==> config.mk <==
export PLATFORM = asap7
export DESIGN_NAME = outgoing_response_buffer_flat
export DESIGN_NICKNAME = d
export VERILOG_FILES = /design/src/rtl/outgoing_response_buffer_if.sv /design/src/rtl/outgoing_response_buffer.sv /design/src/flat_wrapper.sv
export SDC_FILE = /design/constraint.sdc
export NUM_CORES = 1
export LEC_CHECK = 0
export BUFFER_PORTS_ARGS = -buffer_cell BUFx2_ASAP7_75t_R
export CORE_MARGIN = 1.5
export CORE_UTILIZATION = 40
export CORNER = BC
export CTS_CLUSTER_SIZE = 30
export DETAILED_ROUTE_END_ITERATION = 10
export GPL_ROUTABILITY_DRIVEN = 0
export SLEW_MARGIN = 0
export SYNTH_ARGS = -nofsm -noshare
export SYNTH_HDL_FRONTEND = slang
export SYNTH_SLANG_ARGS = --single-unit
==> constraint.sdc <==
# times in ps, capacitances in fF
create_clock -name clk -period 295 [get_ports clk]
set_input_delay 88.5 -clock clk [delete_from_list [all_inputs] [get_ports clk]]
set_output_delay 88.5 -clock clk [all_outputs]
set_load 0.5 [all_outputs]
==> src/rtl/outgoing_response_buffer_if.sv <==
// AXI R-channel beat bundle shared by the reorder unit return path.
// receiver/slave take beats in; sender/master present beats out.
interface r_if #(
    parameter int ID_WIDTH   = 32,
    parameter int DATA_WIDTH = 64,
    parameter int RESP_WIDTH = 2
);
    logic [ID_WIDTH-1:0]   id;
    logic [DATA_WIDTH-1:0] data;
    logic [RESP_WIDTH-1:0] resp;
    logic                  last;
    logic                  valid;
    logic                  ready;

    modport receiver (input id, data, resp, last, valid, output ready);
    modport sender   (output id, data, resp, last, valid, input ready);
    modport slave    (input id, data, resp, last, valid, output ready);
    modport master   (output id, data, resp, last, valid, input ready);
endinterface

==> src/rtl/outgoing_response_buffer.sv <==
// In-order R-beat FIFO with optional whole-burst release (store-and-forward).
// Valid never drops on a presented head beat; full forces cut-through drain.
module outgoing_response_buffer #(
    parameter int ID_WIDTH   = 32,
    parameter int DATA_WIDTH = 64,
    parameter int RESP_WIDTH = 2,
    parameter int DEPTH      = 8,
    parameter int AF_LEVEL   = 6,
    parameter int STORE_FWD  = 1
) (
    input  logic                         clk,
    input  logic                         rst,
    r_if.receiver                        r_in,
    r_if.sender                          r_out,
    output logic [$clog2(DEPTH+1)-1:0]   count,
    output logic [$clog2(DEPTH+1)-1:0]   bursts,
    output logic                         almost_full
);
    localparam int CW = $clog2(DEPTH+1);
    localparam int PW = $clog2(DEPTH);

    logic [ID_WIDTH-1:0]   mem_id   [DEPTH];
    logic [DATA_WIDTH-1:0] mem_data [DEPTH];
    logic [RESP_WIDTH-1:0] mem_resp [DEPTH];
    logic                  mem_last [DEPTH];

    logic [PW-1:0] wr_ptr, rd_ptr;
    logic [CW-1:0] cnt_q, bur_q;
    logic          full, empty, push, pop, out_valid, head_last;
    logic          bur_inc, bur_dec;

    function automatic logic [PW-1:0] ptr_next(input logic [PW-1:0] p);
        return (p == PW'(DEPTH-1)) ? '0 : p + PW'(1);
    endfunction

    assign full      = (cnt_q == CW'(DEPTH));
    assign empty     = (cnt_q == '0);
    assign head_last = mem_last[rd_ptr];

    // The full term releases bursts longer than the buffer, avoiding deadlock.
    assign out_valid = (STORE_FWD != 0) ? (~empty & ((bur_q != '0) | full)) : ~empty;

    assign r_in.ready = ~full;
    assign push       = r_in.valid & ~full;
    assign pop        = out_valid & r_out.ready;
    assign bur_inc    = push & r_in.last;
    assign bur_dec    = pop & head_last;

    assign r_out.valid = out_valid;
    assign r_out.id    = out_valid ? mem_id[rd_ptr]   : '0;
    assign r_out.data  = out_valid ? mem_data[rd_ptr] : '0;
    assign r_out.resp  = out_valid ? mem_resp[rd_ptr] : '0;
    assign r_out.last  = out_valid ? head_last        : 1'b0;

    assign count       = cnt_q;
    assign bursts      = bur_q;
    assign almost_full = (cnt_q >= CW'(AF_LEVEL));

    always_ff @(posedge clk) begin
        if (rst && push) begin
            mem_id[wr_ptr]   <= r_in.id;
            mem_data[wr_ptr] <= r_in.data;
            mem_resp[wr_ptr] <= r_in.resp;
            mem_last[wr_ptr] <= r_in.last;
        end
    end

    always_ff @(posedge clk) begin
        if (!rst) begin
            wr_ptr <= '0;
            rd_ptr <= '0;
            cnt_q  <= '0;
            bur_q  <= '0;
        end else begin
            if (push) wr_ptr <= ptr_next(wr_ptr);
            if (pop)  rd_ptr <= ptr_next(rd_ptr);
            case ({push, pop})
                2'b10:   cnt_q <= cnt_q + CW'(1);
                2'b01:   cnt_q <= cnt_q - CW'(1);
                default: cnt_q <= cnt_q;
            endcase
            if (bur_inc && !bur_dec)      bur_q <= bur_q + CW'(1);
            else if (bur_dec && !bur_inc) bur_q <= bur_q - CW'(1);
        end
    end
endmodule

==> src/flat_wrapper.sv <==
// flat-port wrapper written by rule: the top's interface ports become plain ports
module outgoing_response_buffer_flat 
#(
    parameter int ID_WIDTH   = 32,
    parameter int DATA_WIDTH = 64,
    parameter int RESP_WIDTH = 2,
    parameter int DEPTH      = 8,
    parameter int AF_LEVEL   = 6,
    parameter int STORE_FWD  = 1
)
  (clk, rst, count, bursts, almost_full, r_in_id, r_in_data, r_in_resp, r_in_last, r_in_valid, r_in_ready, r_out_id, r_out_data, r_out_resp, r_out_last, r_out_valid, r_out_ready);
  r_if #(.ID_WIDTH(ID_WIDTH), .DATA_WIDTH(DATA_WIDTH), .RESP_WIDTH(RESP_WIDTH)) r_in_i ();
  r_if #(.ID_WIDTH(ID_WIDTH), .DATA_WIDTH(DATA_WIDTH), .RESP_WIDTH(RESP_WIDTH)) r_out_i ();
  input  logic clk;
  input  logic rst;
  output logic [$clog2(DEPTH+1)-1:0] count;
  output logic [$clog2(DEPTH+1)-1:0] bursts;
  output logic almost_full;
  input wire logic [$bits(r_in_i.id)-1:0] r_in_id;
  input wire logic [$bits(r_in_i.data)-1:0] r_in_data;
  input wire logic [$bits(r_in_i.resp)-1:0] r_in_resp;
  input wire logic [$bits(r_in_i.last)-1:0] r_in_last;
  input wire logic [$bits(r_in_i.valid)-1:0] r_in_valid;
  output wire logic [$bits(r_in_i.ready)-1:0] r_in_ready;
  output wire logic [$bits(r_out_i.id)-1:0] r_out_id;
  output wire logic [$bits(r_out_i.data)-1:0] r_out_data;
  output wire logic [$bits(r_out_i.resp)-1:0] r_out_resp;
  output wire logic [$bits(r_out_i.last)-1:0] r_out_last;
  output wire logic [$bits(r_out_i.valid)-1:0] r_out_valid;
  input wire logic [$bits(r_out_i.ready)-1:0] r_out_ready;
  assign r_in_i.id = r_in_id;
  assign r_in_i.data = r_in_data;
  assign r_in_i.resp = r_in_resp;
  assign r_in_i.last = r_in_last;
  assign r_in_i.valid = r_in_valid;
  assign r_in_ready = r_in_i.ready;
  assign r_out_id = r_out_i.id;
  assign r_out_data = r_out_i.data;
  assign r_out_resp = r_out_i.resp;
  assign r_out_last = r_out_i.last;
  assign r_out_valid = r_out_i.valid;
  assign r_out_i.ready = r_out_ready;
  outgoing_response_buffer #(.ID_WIDTH(ID_WIDTH), .DATA_WIDTH(DATA_WIDTH), .RESP_WIDTH(RESP_WIDTH), .DEPTH(DEPTH), .AF_LEVEL(AF_LEVEL), .STORE_FWD(STORE_FWD)) u_core (.clk(clk), .rst(rst), .r_in(r_in_i), .r_out(r_out_i), .count(count), .bursts(bursts), .almost_full(almost_full));
endmodule
Word-level counts from Yosys, hierarchy flattened. Memory sizes are Yosys's and may differ from the RTL's. A register that Yosys moved wholly into a read port is not among the register bits. Cells that the tools add are included.

Register bits after elaboration: 14. Memory bits (writable): 792. Input bits: 103. Word-level logic and storage cells: 56. Memories: 4.

$add $sub $neg: 6. $lt $le $gt $ge: 1. Eq/ne operators: 5. Mux-type cells: 19. Bitwise operators: 8. Reduce and logical (&&, ||, !) cells: 9.

Memories: u_core.mem_data (words 8, width 64, rd ports 1, clocked after memory_dff 1, wr ports 1, RTL line outgoing_response_buffer.sv:23) `logic [DATA_WIDTH-1:0] mem_data [DEPTH];`; u_core.mem_id (words 8, width 32, rd ports 1, clocked after memory_dff 1, wr ports 1, RTL line outgoing_response_buffer.sv:22) `logic [ID_WIDTH-1:0] mem_id [DEPTH];`; u_core.mem_resp (words 8, width 2, rd ports 1, clocked after memory_dff 1, wr ports 1, RTL line outgoing_response_buffer.sv:24) `logic [RESP_WIDTH-1:0] mem_resp [DEPTH];`; u_core.mem_last (words 8, width 1, rd ports 1, clocked after memory_dff 1, wr ports 1, RTL line outgoing_response_buffer.sv:25) `logic mem_last [DEPTH];`.

Operators by type and width (count): 2-to-1 mux 64 bit (1); 2-to-1 mux 32 bit (1); 2-to-1 mux 3 bit (10); adder 4 x 1 -> 4 bit (second input constant) (2); 2-to-1 mux 4 bit (2); one-hot mux 4 bit (2 select lines) (1); subtractor 4 x 1 -> 4 bit (second input constant) (2); adder 3 x 1 -> 3 bit (second input constant) (2); == test 3 bit (second input constant) (2); AND 1 bit (5); == test 4 bit (second input constant) (1); >= comparator 4 x 3 -> 1 bit (second input constant) (1); zero test 4 bit (1); nonzero test 2 bit (2); nonzero test 4 bit (1); logical AND 1 bit (3); 2-to-1 mux 1 bit (3); == test 2 x 1 -> 1 bit (second input constant) (1); == test 2 bit (second input constant) (1); zero test 1 bit (2); 2-to-1 mux 2 bit (1); NOT 1 bit (2); bitwise OR 1 bit (1).

Logic depth before layout (Yosys ltp). Gate-level depths: netlist (run 1).

Depth after elaboration: 8. Depth in mapped cells: 13. Depth with buffers taken out: 12.

Worst setup path before layout (run 1). Ideal clock, no wire load.

Path type: input to register. Start point: input port r_in_last. End point: register u_core.bur_q[2], in the netlist u_core.bursts[2]. Arrival time: 288.6 ps. Slack: -2.5 ps. Stages: 12. Path through: BUFx2 NAND2x1 AOI21x1 OA31x2 INVx1 FAx1 INVx1 AND3x1 AND2x2 AO221x1 AO21x1 OR3x1.

Longest elaborated chain between the ends: 4. Elaborated cells on any way between the ends: 6.

Ends and longest elaborated chain: from (decl) (RTL line flat_wrapper.sv:22) `input wire logic [$bits(r_in_i.last)-1:0] r_in_last;`; AND 1 bit (*) (RTL line outgoing_response_buffer.sv:46) `assign bur_inc = push & r_in.last;`; zero test 1 bit (RTL line outgoing_response_buffer.sv:83) `else if (bur_dec && !bur_inc) bur_q <= bur_q - CW'(1);`; logical AND 1 bit (RTL line outgoing_response_buffer.sv:83); nonzero test 2 bit (no line); to (signal assigned) (RTL line outgoing_response_buffer.sv:82) `if (bur_inc && !bur_dec) bur_q <= bur_q + CW'(1);`; to (signal assigned) (RTL line outgoing_response_buffer.sv:83); to (decl) (RTL line outgoing_response_buffer.sv:28) `logic [CW-1:0] cnt_q, bur_q;`.

Mark *: on every way between the ends. The rest lies on a longest branch, timed or not. A chain may end at the register's enable or synchronous reset.

==> results.toml, run 1 <==
[placed_design]
dp.cells = 4758
port_buffers = 212
dp_hpwl_mm = 7.47

[timing]
maxSlewViolCount = 0
finalHoldViolCount = 0
clock.fmax_ghz = 2.70
rsz0062_at_grt = "true"
max_slew_margin = 0.736
finClkSkew_ps = 8.91
setup_viol = 101
worst_slew_pin_slew_ps = 84.4
fin_crit_sh = 1.26
fin_ws_ps = -75.7
finalCriticalPeriod_ps = 371

[synth]
synth_seq_cells = 809
syn_area_per_cell_um2 = 0.125
synth-seq-area-share = 0.435
ys_types = 28
yosysWarningCount = 1
syn_nets = 4433
synth_area_um2 = 542
syn_inst = 4327

[pwr]
power.share.clock = 0.177
pwr-share-comb = 0.413
peakVddDrop_v = 0.00911
pwr-share-seq = 0.411
powerDensity_mw_per_mm2 = 31100
p_int_mw = 12.6
p_sw_mw = 5.73
switching_share = 0.312
p_leak_nw = 404

[worst_hold_path]
hp-start = "rst"
hp-class = "in2reg"

[setup_path]
worstPathRequired_ps = 207
path_max_fanout = 38
end_kind = "output pin"
path_class = "reg2out"
critPathLaunchType = "register"
cp.arrival_ps = 282

[floorplanning]
die_area_mm2 = 0.00158
coreArea_mm2 = 0.00134
ioPinCount = 213
core.rowCount = 135
die_w_um = 39.8
initial_core_util = 0.404
die_h_um = 39.8

[finish]
mostFrequentLayoutCells = "DFFHQNx1, AO21x1, NOR2x1"
fin_cells = 4846
drive_gt1_frac = 0.215
area_growth_pct = 8.84
insertedDiodeCount = 0
layout_commonest_cell = "DFFHQNx1"
nFillCells = 6714
final_core_util = 0.440
final_nets = 4583

[flow_run]
maxCapViolCount = 0

[route]
drc_errors = 0
drtIter0Drc = 881
wl_m3_mm = 5.23
wl_m2_mm = 5.30
firstDrtPassIters = 4
wl_m4_um = 922
ant_nets = 0
routed_via_density = 7.44
route.vias.total = 36000
drt-total-wl_mm = 11.8
wl_per_cell_um = 2.43
top_layer = "M5"

[clock_tree]
path_clk_slew_ps = 15
cts_max_level = 2
cts-hold-fix-buffers = 0
clk_latency_ps = 78
numCtsBuffers = 44
tritoncts = "done"
cts.sinks = 809
cts_root_buf = "BUFx8"
cts_max_path_buffers = 3

[global_route]
grt_max_degree = 55
grtUsageTotal = 0.0866
grt_pass1_vias = 31600
grt_remaining_overflow = 0
grt_pass1_wl_mm = 17.7

[status]
violations = "negative setup slack"
status = "finished, violations left"
[routing by layer]
layer  up-vias  track usage
M3        1472        0.164
M6           0            0
M2       19900        0.224
M5           0       0.0166
M7           -            0
M4         197       0.0194
M1       14500            -
[registers in the layout, indices dropped and copies added, names as in the netlist, named ones only]
register         count
u_core.bursts        4
u_core.count         4
u_core.mem_data    512
u_core.mem_id      256
u_core.mem_last      8
u_core.mem_resp     16
u_core.rd_ptr        3
u_core.wr_ptr        3
[what timing repair did]
| item | CTS | global route |
|---|---|---|
| setup buffers | 5 | 1 |
| pin swaps | 17 | 21 |
| endpoints found under the hold margin | 0 | 0 |
| gates resized for setup | 72 | 38 |
| gates cloned | 3 | 2 |
| setup endpoints to repair | 101 | 102 |
[cell usage after synthesis]
cell / count / share of area
DFFHQNx1: 809 / 0.44
AO21x1: 797 / 0.13
NOR2x1: 795 / 0.13
INVx1: 415 / 0.034
NAND2x1: 403 / 0.065
OA211x2: 399 / 0.086
OR3x1: 204 / 0.033
BUFx2: 196 / 0.026
AND3x1: 113 / 0.018
BUFx3: 100 / 0.016
BUFx12f: 24 / 0.012
BUFx6f: 20 / 0.0054
AND2x2: 12 / 0.0019
AND4x1: 7 / 0.0013
XNOR2x2: 6 / 0.0018
NOR3x1: 4 / 0.0012
OA21x2: 4 / 0.00075
AOI21x1: 3 / 0.00065
BUFx4f: 3 / 0.00065
FAx1: 3 / 0.0011
OAI21x1: 3 / 0.00065
AND5x1: 1 / 0.00022
AO221x1: 1 / 0.00027
NAND3x2: 1 / 0.00054
OA22x2: 1 / 0.00027
OA31x2: 1 / 0.00040
OR4x1: 1 / 0.00019
XOR2x2: 1 / 0.00030
[per-stage QoR]
step | TNS (ps) | total power [mW] | hold slack, ps | area (um^2) | setup slack (ps)
floorplan | 0 | 13.5 | 45.8 | 542 | 3.92
global placement | -1.01 | 14.9 | 46.9 | 564 | -1.01
detailed placement | 0 | 14.9 | 47.6 | 564 | 1.40
CTS | -7550 | 18.4 | 20.2 | 588 | -80.5
global route | -8269 | 19.0 | 21.5 | 590 | -86.9
finish | -6699 | 18.3 | 29.8 | 590 | -75.7
[worst paths after layout]
kind / end / slack (ps) / cells after the start
worst max-delay path: r_out_id[19] / -76 / 6
worst min-delay path: u_core.wr_ptr[1] / 30 / 2
worst min register to register: register / 47 / 2
worst max register to register: u_core.bursts[2] / -8 / 14
[logic make-up after synthesis]
family / Yosys count / share of synthesized area
AOI/OAI and AO/OA: 1209 / 0.218
xor gates and xnor gates: 7 / 0.00207
adders and majority gates: 3 / 0.00113
buffers and inverters: 758 / 0.0937
DFF: 809 / 0.435
and+or+nand+nor: 1541 / 0.250
[critical path, cell delays in order (launching register included)]
cell,delay [ps]
DFFHQNx3,56
BUFx12f,20
BUFx10,27
OA211x2,34
OR3x1,21
AND3x1,14
BUFx2,13
[power by group through the flow]
stage	Clock [mW]	Combinational (mW)	Sequential, mW
global route	3.40	7.96	7.60
CTS	3.29	7.54	7.54
detailed placement	0	7.25	7.68
finish	3.25	7.57	7.53
floorplan	0	5.88	7.60
global placement	0	7.23	7.69
[area by class of cell]
cell class,count,area [um^2],area share
Timing Repair Buffer,447,49.9,0.0846
Clock buffer,67,18.0,0.0305
Inverter,415,18.3,0.0310
Sequential cell,809,236,0.400
Clock inverter,10,1.36,0.00230
Multi-Input combinational cell,2760,256,0.435
Tap cell,338,9.86,0.0167
Note: power is estimated with default switching activity, not from simulation.
==> inputs of run 2 (changes only) <==
- SETUP_SLACK_MARGIN: default -> 5.0
- SLEW_MARGIN: 0 -> default
==> results.toml, run 2 (synthesized netlist as in run 1, its figures left out) <==
[finish]
largest_register_ffs = 512
final_nets = 4627
top_register = "u_core.mem_data"
nFillCells = 6656
insertedDiodeCount = 0
multi_input_area_um2 = 257
layout_commonest_cell = "DFFHQNx1"
reg_top3 = "u_core.mem_data x512, u_core.mem_id x256, u_core.mem_resp x16"
seq_area_um2 = 236
drive_gt1_frac = 0.228
mostFrequentLayoutCells = "DFFHQNx1, AO21x1, NOR2x1"
area_growth_pct = 11.5

[setup_path]
worstPathRequired_ps = 207
path_class = "reg2out"
path_max_fanout = 38
r2r_cells = 16
critPathLaunchType = "register"
end_kind = "output pin"
cp.arrival_ps = 304

[floorplanning]
die_area_mm2 = 0.00158
ioPinCount = 213
core.rowCount = 135
die_w_um = 39.8
initial_core_util = 0.404
die_h_um = 39.8
coreArea_mm2 = 0.00134

[clock_tree]
cts.sinks = 809
tritoncts = "done"
cts_max_path_buffers = 3
clk_latency_ps = 78
cts_max_level = 2
path_clk_slew_ps = 15
numCtsBuffers = 44
cts_root_buf = "BUFx8"

[route]
drtIter0Drc = 931
firstDrtPassIters = 4
ant_nets = 0
drc_errors = 0
wl_m3_mm = 5.51
drt-total-wl_mm = 12.2
routed_via_density = 7.44
wl_m2_mm = 5.38
route.vias.total = 36400
wl_m4_um = 964
wl_per_cell_um = 2.49

[flow_run]
maxCapViolCount = 0

[worst_hold_path]
hold_depth = 2
hp-class = "in2reg"

[global_route]
grt_remaining_overflow = 0
grt_max_degree = 55
grtUsageTotal = 0.0861
grt_pass1_vias = 31600
grt_pass1_wl_mm = 17.6

[placed_design]
place_ws_ps = 1.72
port_buffers = 212
dp_hpwl_mm = 7.40

[timing]
finalCriticalPeriod_ps = 392
maxSlewViolCount = 0
hold_slack_ps = 28.0
finClkSkew_ps = 7.87
finalHoldViolCount = 0
max_slew_margin = 0.613
fin_tns_setup_ps = -7851
setup_viol = 101
rsz0062_at_grt = "true"
clock.fmax_ghz = 2.55
fin_ws_ps = -97.2
fin_crit_sh = 1.33
worst_slew_pin_slew_ps = 124

[status]
violations = "negative setup slack"
status = "finished, violations left"

[pwr]
peakVddDrop_v = 0.00924
p_leak_nw = 428
powerDensity_mw_per_mm2 = 31800
run 2: cell count changes in the layout (fill, tap and decap cells not counted), moves of 11 or more:
cell	change
BUFx2	-25
NAND2x1	-22
NAND2x2	+22
BUFx12f	+21
BUFx4f	+14
BUFx6f	+11
run 2: critical path, cell delays in order (launching register included):
cell,delay (ps)
DFFHQNx3,60
BUFx6f,21
BUFx10,19
OA211x2,49
OR3x1,22
AND3x1,15
BUFx3,13
run 2: final cells by class:
type,instances,share of cell area
timing repair buffer,490,0.103
clock inverter,13,0.00244
tap,338,0.0163
sequential,809,0.391
inverter,415,0.0302
multi-input combinational,2760,0.426
clock buffer,66,0.0303
timing repair inverter,1,0.000145
run 2: path summary, 6_finish.rpt:
kind / from / to / slack [ps]
worst max register to register: register / u_core.bursts[2] / -29
worst min register to register: u_core.rd_ptr[1] / register / 48
worst min-delay path: rst / u_core.wr_ptr[1] / 28
worst max-delay path: register / r_out_id[11] / -97
run 2: repair_timing:
action,in CTS,in global routing
gates cloned,4,44
setup buffers,4,22
endpoints found under the setup margin,101,102
resized for setup,61,177
hold buffers,0,0
pin swaps,2,168
run 2: stage by stage:
stage	util	cell area, um^2	power (mW)	cells
global placement	0.420	564	14.9	4740
floorplan	-	542	13.5	4327
detailed placement	0.420	564	14.9	4740
CTS	0.438	587	18.4	4827
global route	0.451	604	19.8	4892
finish	0.451	604	19.2	4892
run 2: report_power, final:
| part | switching (mW) | internal, mW | total (mW) |
|---|---|---|---|
| clock network | 1.54 | 1.78 | 3.32 |
| logic | 3.40 | 4.95 | 8.35 |
| registers | 1.04 | 6.50 | 7.54 |
run 2: routing by layer:
layer / vias up / share of wire / track usage
M6: 0 / 0 / 0
M2: 20100 / 0.44 / 0.220
M7: - / 0 / 0
M3: 1556 / 0.45 / 0.164
M1: 14600 / - / -
M5: 0 / 0.029 / 0.0189
M4: 200 / 0.079 / 0.0186
==> inputs of run 3 (changes only) <==
- SKIP_LAST_GASP: default -> 1
- clock period: 295 -> 350 ps (I/O delays scaled with it)
==> results.toml, run 3 (synthesized netlist as in run 1, its figures left out) <==
[status]
status = "finished, violations left"
violations = "negative setup slack"

[clock_tree]
cts-hold-fix-buffers = 0
clk_latency_ps = 81
tritoncts = "done"
cts_root_buf = "BUFx8"
cts.sinks = 809
cts_max_level = 2
cts_max_path_buffers = 3
path_clk_slew_ps = 18
numCtsBuffers = 44

[timing]
finalHoldViolCount = 0
finClkSkew_ps = 10.0
worst_slew_pin_slew_ps = 184
fin_ws_ps = -54.0
hold_slack_ps = 42.3
finalCriticalPeriod_ps = 404
clock.fmax_ghz = 2.48
setup_viol = 100
max_slew_margin = 0.425
maxSlewViolCount = 0
rsz0062_at_grt = "true"
fin_crit_sh = 1.15

[setup_path]
path_buf_inv = 5
r2r_cells = 17
path_common_cell = "BUFx12f"
worstPathRequired_ps = 245
cp.arrival_ps = 299
path_class = "reg2out"
crit_family = "buffers and inverters"
cpPeakStageDelay_ps = 56
worstSetupPathDepth = 9
critPathLaunchType = "register"
end_kind = "output pin"
path_max_fanout = 18
crit_slowest_cell = "DFFHQNx3"
path_cells = "BUFx6f, BUFx12f, BUFx3, BUFx12f, NAND2x1, OA211x2, OR3x1, AND3x1, BUFx2"

[floorplanning]
core.rowCount = 135
die_h_um = 39.8
coreArea_mm2 = 0.00134
initial_core_util = 0.404
die_w_um = 39.8
die_area_mm2 = 0.00158
ioPinCount = 213

[finish]
nFillCells = 6639
multi_input_area_um2 = 258
layout_commonest_cell = "DFFHQNx1"
mostFrequentLayoutCells = "DFFHQNx1, AO21x1, NOR2x1"
reg_top3 = "u_core.mem_data x512, u_core.mem_id x256, u_core.mem_resp x16"
top_register = "u_core.mem_data"
final_nets = 4647
area_growth_pct = 12.2
largest_register_ffs = 512
final_core_util = 0.453
drive_gt1_frac = 0.233
seq_area_um2 = 236
insertedDiodeCount = 0

[global_route]
grt_remaining_overflow = 0
grt_max_degree = 61
grt_pass1_vias = 31800
grt_pass1_wl_mm = 17.7
grtUsageTotal = 0.0869

[worst_hold_path]
hold_depth = 2
hp-class = "in2reg"

[route]
drc_errors = 0
firstDrtPassIters = 6
routed_via_density = 7.48
drt-total-wl_mm = 12.5
wl_m3_mm = 5.56
wl_per_cell_um = 2.54
wl_m2_mm = 5.55
drtIter0Drc = 988
ant_nets = 0
route.vias.total = 36800
wl_m4_mm = 1.05

[pwr]
p_leak_nw = 438
power.total_mw = 16.3
peakVddDrop_v = 0.00777
powerDensity_mw_per_mm2 = 26800

[flow_run]
maxCapViolCount = 0

[placed_design]
dp_hpwl_mm = 7.12
place_ws_ps = 22.7
port_buffers = 212
run 3: cell types whose count changed in the layout (fill, tap and decap cells not counted), sizes merged:
cell     previous run  this run
CKINVDC             1         2
BUF               556       579
INV               428       426
run 3: final cells by class:
type	instances	share of cell area
sequential	809	0.389
inverter	415	0.0300
timing repair buffer	511	0.110
multi-input combinational	2760	0.424
tap	338	0.0162
clock inverter	13	0.00271
clock buffer	68	0.0284
run 3: worst paths after layout:
kind	end	slack, ps	from
min	u_core.wr_ptr[1]	42	rst
min reg2reg	register	49	u_core.rd_ptr[1]
max	r_out_data[46]	-54	register
max reg2reg	u_core.bursts[2]	-5	register
run 3: where the power goes:
part / switching [mW] / leakage (nW) / internal (mW)
logic: 2.95 / 308 / 4.29
clock network: 1.29 / 17.9 / 1.39
registers: 0.873 / 112 / 5.48
total: 5.11 / 438 / 11.2
run 3: repair_timing:
action                                  in CTS  in global routing
gates cloned                                25                 59
resized for setup                          138                221
setup buffers                               12                 51
endpoints found under the hold margin        0                  0
pin swaps                                  119                180
endpoints found under the setup margin     100                101
run 3: per-layer routing:
| metal | vias up | share of wire | global-route usage |
|---|---|---|---|
| M3 | 1670 | 0.45 | 0.164 |
| M1 | 14600 | - | - |
| M4 | 197 | 0.084 | 0.0221 |
| M6 | 0 | 0 | 0 |
| M7 | - | 0 | 0 |
| M2 | 20300 | 0.45 | 0.224 |
| M5 | 0 | 0.024 | 0.0152 |
run 3: through the flow:
step,area [um^2],setup TNS (ps),cells
detailed placement,554,0,4690
floorplan,542,0,4327
global route,608,-5766,4914
CTS,584,-4489,4808
finish,608,-4662,4914
global placement,554,0,4690
